[src/rtl/step_motor_ctrl.sv]
// Wishbone-mapped stepper pulse generator: programmable period/pulse/steps,
// signed position tracking, limit-switch abort and DONE interrupt.
module step_motor_ctrl #(
  parameter int PER_W = 16,
  parameter int CNT_W = 16,
  parameter int POS_W = 32
) (
  input  logic        clk,
  input  logic        rst_n,
  input  logic        wbs_cyc_i,
  input  logic        wbs_stb_i,
  input  logic        wbs_we_i,
  input  logic [3:0]  wbs_sel_i,
  input  logic [2:0]  wbs_adr_i,
  input  logic [31:0] wbs_dat_i,
  output logic [31:0] wbs_dat_o,
  output logic        wbs_ack_o,
  input  logic        limit_n,
  output logic        motor_step,
  output logic        motor_dir,
  output logic        motor_en_n,
  output logic        irq
);

  localparam logic [2:0] A_CTRL   = 3'd0;
  localparam logic [2:0] A_PERIOD = 3'd1;
  localparam logic [2:0] A_PULSE  = 3'd2;
  localparam logic [2:0] A_STEPS  = 3'd3;
  localparam logic [2:0] A_STATUS = 3'd4;
  localparam logic [2:0] A_POS    = 3'd5;

  typedef enum logic [1:0] {S_IDLE, S_HIGH, S_LOW} state_t;

  state_t             state_reg, state_next;
  logic [PER_W-1:0]   cnt_reg, cnt_next;
  logic               abort_pend_reg, abort_pend_next;
  logic               step_reg;
  logic [CNT_W-1:0]   rem_reg;
  logic               cont_reg;
  logic               run_dir_reg;
  logic [POS_W-1:0]   pos_reg;

  logic               en_reg, dir_reg, irq_en_reg;
  logic [PER_W-1:0]   period_reg, pulse_reg;
  logic [CNT_W-1:0]   steps_reg;
  logic               done_reg, aborted_reg;
  logic               start_pend_reg, stop_pend_reg;
  logic               lim_meta_reg, lim_sync_reg;
  logic               ack_reg;
  logic [31:0]        dat_reg;

  logic               enter_high, move_start, end_move, end_abort, start_reject;
  logic               abort_req, limit, busy;
  logic [PER_W-1:0]   per_eff, pul_eff;

  // Byte-lane write mask
  logic [31:0] wmask;
  genvar gi;
  generate
    for (gi = 0; gi < 4; gi++) begin : g_mask
      assign wmask[gi*8 +: 8] = {8{wbs_sel_i[gi]}};
    end
  endgenerate

  function automatic logic [31:0] merge(input logic [31:0] old_val,
                                        input logic [31:0] new_val,
                                        input logic [31:0] mask);
    merge = (old_val & ~mask) | (new_val & mask);
  endfunction

  logic wb_req, wb_wr, wb_rd;
  assign wb_req = wbs_cyc_i & wbs_stb_i & ~ack_reg;
  assign wb_wr  = wb_req & wbs_we_i;
  assign wb_rd  = wb_req & ~wbs_we_i;

  logic [31:0] ctrl_m, period_m, pulse_m, steps_m, pos_m;
  assign ctrl_m   = merge({27'd0, irq_en_reg, 2'b00, dir_reg, en_reg}, wbs_dat_i, wmask);
  assign period_m = merge(32'(period_reg), wbs_dat_i, wmask);
  assign pulse_m  = merge(32'(pulse_reg), wbs_dat_i, wmask);
  assign steps_m  = merge(32'(steps_reg), wbs_dat_i, wmask);
  assign pos_m    = merge(32'(pos_reg), wbs_dat_i, wmask);

  logic wr_ctrl, start_wr, stop_wr, st_wr;
  assign wr_ctrl  = wb_wr && (wbs_adr_i == A_CTRL);
  assign start_wr = wr_ctrl & wbs_sel_i[0] & wbs_dat_i[2] & ~wbs_dat_i[3];
  assign stop_wr  = wr_ctrl & wbs_sel_i[0] & wbs_dat_i[3];
  assign st_wr    = wb_wr && (wbs_adr_i == A_STATUS) && wbs_sel_i[0];

  assign limit = ~lim_sync_reg;
  assign busy  = (state_reg != S_IDLE);

  // Position is signed; sign-extend it onto the 32-bit bus
  logic signed [POS_W-1:0] pos_s;
  logic [15:0]             rem16;
  assign pos_s = pos_reg;
  assign rem16 = 16'(rem_reg);

  logic [31:0] rdata;
  always_comb begin
    rdata = '0;
    case (wbs_adr_i)
      A_CTRL:   rdata = {27'd0, irq_en_reg, 2'b00, dir_reg, en_reg};
      A_PERIOD: rdata = 32'(period_reg);
      A_PULSE:  rdata = 32'(pulse_reg);
      A_STEPS:  rdata = 32'(steps_reg);
      A_STATUS: rdata = {rem16, 12'd0, aborted_reg, limit, done_reg, busy};
      A_POS:    rdata = 32'(pos_s);
      default:  rdata = '0;
    endcase
  end

  // Clamp the programmed timing into a legal period / high-time pair
  always_comb begin
    per_eff = (period_reg < PER_W'(2)) ? PER_W'(2) : period_reg;
    if (pulse_reg == '0)
      pul_eff = PER_W'(1);
    else if (pulse_reg >= per_eff)
      pul_eff = per_eff - PER_W'(1);
    else
      pul_eff = pulse_reg;
  end

  assign abort_req = stop_pend_reg | ~en_reg | limit;

  always_comb begin
    state_next      = state_reg;
    cnt_next        = cnt_reg;
    abort_pend_next = abort_pend_reg;
    enter_high      = 1'b0;
    move_start      = 1'b0;
    end_move        = 1'b0;
    end_abort       = 1'b0;
    start_reject    = 1'b0;
    case (state_reg)
      S_IDLE: begin
        abort_pend_next = 1'b0;
        if (start_pend_reg) begin
          if (en_reg && !limit) begin
            state_next = S_HIGH;
            cnt_next   = pul_eff - PER_W'(1);
            move_start = 1'b1;
            enter_high = 1'b1;
          end else begin
            start_reject = 1'b1;
          end
        end
      end
      S_HIGH: begin
        // A high phase always runs to completion; remember any abort for its end
        if (abort_req)
          abort_pend_next = 1'b1;
        if (cnt_reg == '0) begin
          if (abort_req || abort_pend_reg) begin
            state_next = S_IDLE;
            end_abort  = 1'b1;
          end else begin
            state_next = S_LOW;
            cnt_next   = per_eff - pul_eff - PER_W'(1);
          end
        end else begin
          cnt_next = cnt_reg - PER_W'(1);
        end
      end
      S_LOW: begin
        if (abort_req) begin
          state_next = S_IDLE;
          end_abort  = 1'b1;
        end else if (cnt_reg == '0) begin
          if (!cont_reg && rem_reg == '0) begin
            state_next = S_IDLE;
            end_move   = 1'b1;
          end else begin
            state_next = S_HIGH;
            cnt_next   = pul_eff - PER_W'(1);
            enter_high = 1'b1;
          end
        end else begin
          cnt_next = cnt_reg - PER_W'(1);
        end
      end
      default: state_next = S_IDLE;
    endcase
  end

  always_ff @(posedge clk or negedge rst_n) begin
    if (!rst_n) begin
      state_reg      <= S_IDLE;
      cnt_reg        <= '0;
      abort_pend_reg <= 1'b0;
      step_reg       <= 1'b0;
      rem_reg        <= '0;
      cont_reg       <= 1'b0;
      run_dir_reg    <= 1'b0;
      pos_reg        <= '0;
    end else begin
      state_reg      <= state_next;
      cnt_reg        <= cnt_next;
      abort_pend_reg <= abort_pend_next;
      step_reg       <= (state_next == S_HIGH);
      if (move_start) begin
        cont_reg    <= (steps_reg == '0);
        run_dir_reg <= dir_reg;
        rem_reg     <= (steps_reg == '0) ? '0 : steps_reg - CNT_W'(1);
      end else if (enter_high && !cont_reg && rem_reg != '0) begin
        rem_reg <= rem_reg - CNT_W'(1);
      end
      if (enter_high) begin
        if (move_start ? dir_reg : run_dir_reg)
          pos_reg <= pos_reg + POS_W'(1);
        else
          pos_reg <= pos_reg - POS_W'(1);
      end else if (wb_wr && wbs_adr_i == A_POS && !busy) begin
        pos_reg <= pos_m[POS_W-1:0];
      end
    end
  end

  always_ff @(posedge clk or negedge rst_n) begin
    if (!rst_n) begin
      ack_reg        <= 1'b0;
      dat_reg        <= '0;
      en_reg         <= 1'b0;
      dir_reg        <= 1'b0;
      irq_en_reg     <= 1'b0;
      period_reg     <= '0;
      pulse_reg      <= '0;
      steps_reg      <= '0;
      done_reg       <= 1'b0;
      aborted_reg    <= 1'b0;
      start_pend_reg <= 1'b0;
      stop_pend_reg  <= 1'b0;
      // Synchroniser resets to "switch released" so no phantom limit follows reset
      lim_meta_reg   <= 1'b1;
      lim_sync_reg   <= 1'b1;
    end else begin
      ack_reg        <= wb_req;
      dat_reg        <= wb_rd ? rdata : '0;
      start_pend_reg <= start_wr;
      stop_pend_reg  <= stop_wr;
      lim_meta_reg   <= limit_n;
      lim_sync_reg   <= lim_meta_reg;
      if (wr_ctrl) begin
        en_reg     <= ctrl_m[0];
        dir_reg    <= ctrl_m[1];
        irq_en_reg <= ctrl_m[4];
      end
      if (wb_wr && wbs_adr_i == A_PERIOD) period_reg <= period_m[PER_W-1:0];
      if (wb_wr && wbs_adr_i == A_PULSE)  pulse_reg  <= pulse_m[PER_W-1:0];
      if (wb_wr && wbs_adr_i == A_STEPS)  steps_reg  <= steps_m[CNT_W-1:0];
      // Set has priority over a simultaneous write-one-to-clear
      if (st_wr && wbs_dat_i[1]) done_reg <= 1'b0;
      if (end_move || end_abort) done_reg <= 1'b1;
      if (st_wr && wbs_dat_i[3]) aborted_reg <= 1'b0;
      if (end_abort || start_reject) aborted_reg <= 1'b1;
    end
  end

  assign wbs_ack_o  = ack_reg;
  assign wbs_dat_o  = dat_reg;
  assign motor_step = step_reg;
  assign motor_dir  = run_dir_reg;
  assign motor_en_n = ~en_reg;
  assign irq        = irq_en_reg & done_reg;

endmodule

[config.mk]
export PLATFORM = ihp-sg13g2
export DESIGN_NAME = step_motor_ctrl
export DESIGN_NICKNAME = d
export VERILOG_FILES = /design/src/rtl/step_motor_ctrl.sv
export SDC_FILE = /design/constraint.sdc
export NUM_CORES = 1
export LEC_CHECK = 0
export ABC_AREA = 1
export BUFFER_PORTS_ARGS = -buffer_cell sg13g2_buf_2
export CORE_MARGIN = 18
export CORE_UTILIZATION = 30
export DETAILED_ROUTE_END_ITERATION = 10
export MAX_ROUTING_LAYER = Metal4
export SLEW_MARGIN = 10
export SYNTH_ARGS = -nofsm -noshare
export SYNTH_HDL_FRONTEND = slang
export SYNTH_SLANG_ARGS = --single-unit
[constraint.sdc]
create_clock -name clk -period 6.3 [get_ports clk]
set_clock_uncertainty 0.1 [all_clocks]
set_input_delay 0.315 -clock clk [delete_from_list [all_inputs] [get_ports clk]]
set_output_delay 0.315 -clock clk [all_outputs]
set_load 0.02 [all_outputs]
=== Yosys cells after proc, flatten, opt, wreduce, memory -nomap -nowiden ===
Index checks and enable logic that the tools add are counted.

* Muxes and demuxes: 52
* $lt $le $gt $ge: 2
* Equality and inequality tests: 14
* Bitwise gates (word level): 28
* $mul: 0
* Shifts and indexed selects: 0
* Div/mod/pow operators: 0
* $add $sub $neg: 9
* Reductions and logical operators: 35

{| class="wikitable"
|+ Operators with widths
! kind !! number
|-
| two-way mux 16 bit || 13
|-
| case mux 32 bit (6 select lines) || 1
|-
| two-way mux 32 bit || 4
|-
| subtractor 16 x 1 -> 16 bit (second input constant) || 6
|-
| AND 32 bit || 2
|-
| logical NOT 16 bit || 4
|-
| AND 16 bit || 3
|-
| bitwise OR 16 bit || 3
|-
| case mux 16 bit (3 select lines) || 1
|-
| adder 32 x 1 -> 32 bit (second input constant) || 1
|-
| inverter 32 bit || 1
|-
| bitwise OR 32 bit || 1
|-
| subtractor 32 x 1 -> 32 bit (second input constant) || 1
|-
| two-way mux 1 bit || 23
|-
| greater-or-equal comparator 16 bit || 1
|-
| < comparator 16 x 2 -> 1 bit (second input constant) || 1
|-
| nonzero test 16 bit || 1
|-
| subtractor 16 bit || 1
|-
| logical AND 1 bit || 14
|-
| two-way mux 2 bit || 6
|-
| nonzero test 2 bit || 6
|-
| AND 1 bit || 9
|-
| inequality test 2 bit (second input constant) || 4
|-
| == test 3 x 2 -> 1 bit (second input constant) || 2
|-
| 18 further kinds || 31
|}

* RAM bits: 0
* Memories kept: 0
* Bits in read-only memories: 0
* Bits of input ports: 45
* Bits in latches: 0
* Logic and storage cells: 162
* Register bits after elaboration: 160

=== Logic depth before layout (Yosys ltp) ===
* Depth in word-level cells: 10
* Gate-level depth with buffers: 43
* Gate-level depth less buffers: 42

=== Worst setup path after synthesis ===
Ideal clock, no wire load.

* Path kind: reg2reg
* From: register motor_step (netlist name)
* To: register pos_reg[30]
* Path buffers: 1
* Arrival: 2.607 ns
* Clock period less this slack: 2.829 ns
* Setup slack: 3.471 ns
* Stages on the path, launching flop included: 35
* Path through: dfrbpq_1 > nor2_2 > inv_2 > nor3_2 > nand2_1 > nand2_2 > buf_8 > xnor2_1 > inv_2 > a21oi_2 > nand2_1 > nand3_1 > nand3b_1 > nand3_1 > a21oi_2 > nor2_2 > o21ai_1 > nand3_1 > nand2_2 > nand2_2 > nand2_2 > nand2_1 > nand2_2 > nand2_2 > nand2_2 > nand3_1 > nand2_1 > nand2_2 > o21ai_1 > nand2_2 > nand2b_1 > nand2_2 > nand2_1 > nand3_1 > a21oi_1

{| class="wikitable"
|+ RTL lines
! what !! line !! source
|-
| end signal, assigned || 209 || <nowiki>pos_reg <= pos_reg + POS_W'(1);</nowiki>
|-
| end signal, assigned || 211 || <nowiki>pos_reg <= pos_reg - POS_W'(1);</nowiki>
|-
| end signal, assigned || 213 || <nowiki>pos_reg <= pos_m[POS_W-1:0];</nowiki>
|-
| end, declared || 41 || <nowiki>logic [POS_W-1:0] pos_reg;</nowiki>
|}

=== Final worst setup path ===
* From: register cnt_reg[0]
* To: register pos_reg[30]

* Longest elaborated chain between the ends: 5
* Elaborated cells between the ends (all ways): 6

{| class="wikitable"
|+ RTL lines
! what !! line !! source
|-
| start, declared || 35 || <nowiki>logic [PER_W-1:0] cnt_reg, cnt_next;</nowiki>
|-
| start signal, assigned || 197 || <nowiki>cnt_reg <= cnt_next;</nowiki>
|-
| logical NOT 16 bit (*) || 168 || <nowiki>end else if (cnt_reg == '0) begin</nowiki>
|-
| two-way mux 1 bit (*) || 168 ||
|-
| two-way mux 1 bit (*) || 165 || <nowiki>if (abort_req) begin</nowiki>
|-
| case mux 1 bit (2 select lines) (*) || 134 || <nowiki>case (state_reg)</nowiki>
|-
| two-way mux 32 bit or nonzero test 2 bit (tied branches) || - ||
|}

Every way passes the cells marked *; elsewhere a longest branch is shown, timed or not.
A chain may end at the register's enable or synchronous reset.

==> summary.txt <==
Outcome
  • Outcome: finished with violations
  • Failing checks: fanout limit

Logic synthesis
  • Synth Instances: 1518
  • Cell Area, Synth: 20000 sq um
  • Mapped Avg Cell Area: ~13 sq um
  • #FFs+latches synth: ~160
  • Yosys warning total: 1
  • Sequential area share after synthesis: 0.390
  • Mapped Nets: 1563
  • Distinct cells, synth: 34

Route
  • Total Wirelength: around 47000 um
  • Initial drt markers: roughly 720
  • DR pass1 iterations: 5
  • Post-DRT Antenna Nets: 0
  • # DRC: 0
  • Vias: approximately 11000
  • DR WL/cell: 28.2 um
  • Drt via density: 6.34

GRT
  • Antenna violations before repair: 0
  • GRT overflow: 0
  • GRT Total Usage: 0.0982
  • Number of global-route vias before repair: 10500
  • Largest net degree at the start of global routing: 17
  • First-pass GRT wire length: 71700 um

Critical path
  • CP endpoint kind: register
  • Worst path required time: 6.45 ns
  • WS Path Type: reg -> reg
  • Crit path DAT: 3.83 ns
  • CP Max Fanout: 8
  • Crit start category: register

STA
  • Pins over their fanout limit: 1
  • Final Hold Viols: 0
  • Slew margin rel.: 0.752
  • Slew @ Worst Pin: 0.621 ns
  • Min Tclk post-route: about 3.7 ns
  • Final setup fails: 0
  • Fmax: 0.271 GHz
  • Final period util: 0.585
  • RSZ-0062 raised after global routing: no
  • Fin. max-slew vios: 0
  • Setup_tns: 0 ns

Floorplan
  • I/O pin cnt: around 80
  • Num rows: between 60 and 70
  • DIE AREA: 86400 sq um
  • N_taps: 0
  • CORE AREA: 65200 sq um
  • Die Width: 294 um
  • Height of the die: 294 um
  • Initial Util: 0.306

Clock tree
  • CTS tree: done
  • CTS Buffer Depth: 3
  • Root buffer cell: buf_8
  • CTS sink count: 159
  • Post-CTS setup buffers: 0
  • Post_cts resized: 0
  • CTS buffer count: around 50
  • Worst skew pair latency: 0.37 ns
  • Worst-path clk slew: around 0.030 ns
  • Hold-fix buffers at CTS: 4
  • H-tree levels: 5

Placement
  • HPWL after detailed placement: 37500 um
  • IO buf count: 81
  • Placed Area: 20400 sq um
  • Gp weighted congestion: ~0.64

Final layout
  • Share of layout cells above drive strength 1: 0.140
  • Synthesis-to-layout area growth: 10.0%
  • FILL cells: between 4000 and 5000
  • Number of diodes: 0
  • Nets: 1716
  • Finished Cell Area: about 22000 sq um

Power and ir drop
  • Peak VDD IR: around 3.5 mV
  • Pwr dens: about 150 nW/um^2
  • Total leakage power: 2790 nW

Run
  • Max_cap viols: 0

Hold path
  • Hold Path Class: in -> reg
cell families (layout without fill, tap and decap cells):
family | count (synthesis) | after routing | synth area share
AO/OA/AOI/OAI | 383 | 383 | 0.189
XOR/XNOR | 79 | 79 | 0.0575
buffers and inverters | 299 | 451 | 0.112
flip-flops | 159 | 159 | 0.390
multiplexers | 1 | 1 | 0.000909
AND/OR/NAND/NOR | 597 | 597 | 0.250
routing by layer:
metal,part of all wire,wire length (um),vias up,GRT usage
Metal5,0,0,-,-
Metal4,0.054,2520,0,0.00273
Metal3,0.43,20200,366,0.112
Metal2,0.52,24300,4813,0.176
Metal1,-,-,5412,-
worst paths after layout:
check                                             from                 endpoint  slack, ns  depth (start not counted)
worst max-delay path            cnt_reg[0]$_DFFE_PN0P_  pos_reg[30]$_DFFE_PN0P_       2.62                         27
worst min-delay path                     wbs_dat_i[26]  pos_reg[26]$_DFFE_PN0P_       0.04                          3
worst max register to register  cnt_reg[0]$_DFFE_PN0P_  pos_reg[30]$_DFFE_PN0P_       2.62                         27
worst min register to register  lim_meta_reg$_DFF_PN1_   lim_sync_reg$_DFF_PN1_       0.10                          0
max in group asynchronous                        rst_n     motor_step$_DFF_PN0_       4.75                          6
min in group asynchronous                        rst_n   lim_sync_reg$_DFF_PN1_       0.07                          1
layout by cell type (no fill, tap or decap), drive strengths merged, types with 15 or more instances in the layout:
master | Yosys | routed
nand2 | 245 | 245
inv | 223 | 224
buf | 76 | 223
nor2 | 204 | 204
o21ai | 166 | 166
dfrbpq | 159 | 159
a21oi | 106 | 106
a22oi | 93 | 93
xnor2 | 69 | 69
nand3 | 48 | 48
nor3 | 28 | 28
nor2b | 23 | 23
a221oi | 16 | 16
nand2b | 15 | 15
metrics by stage:
| stage | util | power, mW | setup slack [ns] | hold WS [ns] | std cells |
|---|---|---|---|---|---|
| floorplan | - | 2.10 | 3.47 | 0.0836 | 1518 |
| global placement | 0.313 | 2.26 | 2.78 | 0.0895 | 1616 |
| detailed placement | 0.313 | 2.27 | 2.66 | 0.0874 | 1616 |
| CTS | 0.337 | 3.39 | 2.60 | 0.0118 | 1670 |
| global route | 0.337 | 3.54 | 2.18 | 0.00393 | 1670 |
| finish | 0.337 | 3.39 | 2.62 | 0.0433 | 1670 |
where the power goes:
| part | internal (mW) | total [mW] | switching (mW) |
|---|---|---|---|
| Clock | 0.754 | 1.12 | 0.365 |
| Sequential | 1.46 | 1.54 | 0.0783 |
| Combinational | 0.272 | 0.733 | 0.461 |
final cells by class:
cell class / instances / area [sq um] / area share
Sequential cell: 159 / 7790 / 0.355
Inverter: 223 / 1250 / 0.0571
Multi-Input combinational cell: 1060 / 9930 / 0.452
Timing Repair Buffer: 178 / 1480 / 0.0672
Clock buffer: 49 / 1500 / 0.0685
Clock inverter: 1 / 5.44 / 0.000248
critical path, cell delays in order, from the launching register on:
cell	delay [ns]
dfrbpq_1	0.19
nor2_1	0.11
nand2_1	0.09
nor2_1	0.12
inv_1	0.10
nor3_2	0.12
nand2_1	0.11
nor2_1	0.07
inv_1	0.05
nor2_1	0.12
inv_1	0.10
nor3_1	0.18
nand2_1	0.12
nor2_1	0.07
inv_1	0.06
nor2_1	0.10
inv_1	0.06
nor2_1	0.07
inv_1	0.05
nor2_1	0.32
buf_1	0.21
nand3_1	0.11
nand2_1	0.08
buf_1	0.22
buf_1	0.23
buf_1	0.21
nand3_1	0.12
a21oi_1	0.07
synth_stat cells:
| library cell | number | area share |
|---|---|---|
| inv_1 | 205 | 0.056 |
| nand2_1 | 195 | 0.071 |
| nor2_1 | 182 | 0.066 |
| o21ai_1 | 166 | 0.075 |
| dfrbpq_1 | 159 | 0.39 |
| a21oi_1 | 100 | 0.045 |
| a22oi_1 | 93 | 0.051 |
| xnor2_1 | 69 | 0.050 |
| nand2_2 | 50 | 0.027 |
| nand3_1 | 48 | 0.022 |
| buf_1 | 35 | 0.013 |
| nor3_1 | 23 | 0.010 |
| nor2_2 | 22 | 0.012 |
| nor2b_1 | 22 | 0.010 |
| buf_8 | 18 | 0.021 |
| a221oi_1 | 16 | 0.012 |
| inv_2 | 16 | 0.0058 |
| nand2b_1 | 15 | 0.0068 |
| buf_2 | 11 | 0.0050 |
| buf_4 | 11 | 0.0080 |
| xor2_1 | 10 | 0.0073 |
| nand3b_1 | 9 | 0.0057 |
| nand4_1 | 8 | 0.0044 |
| a21oi_2 | 6 | 0.0044 |
| nor4_1 | 6 | 0.0033 |
| and2_1 | 5 | 0.0023 |
| and3_1 | 5 | 0.0032 |
| nor3_2 | 5 | 0.0041 |
| a21o_1 | 2 | 0.0013 |
| inv_4 | 2 | 0.0011 |
| buf_16 | 1 | 0.0023 |
| mux2_1 | 1 | 0.00091 |
| nor2b_2 | 1 | 0.00064 |
| nor4_2 | 1 | 0.0011 |
(Power assumes the default switching activity.)
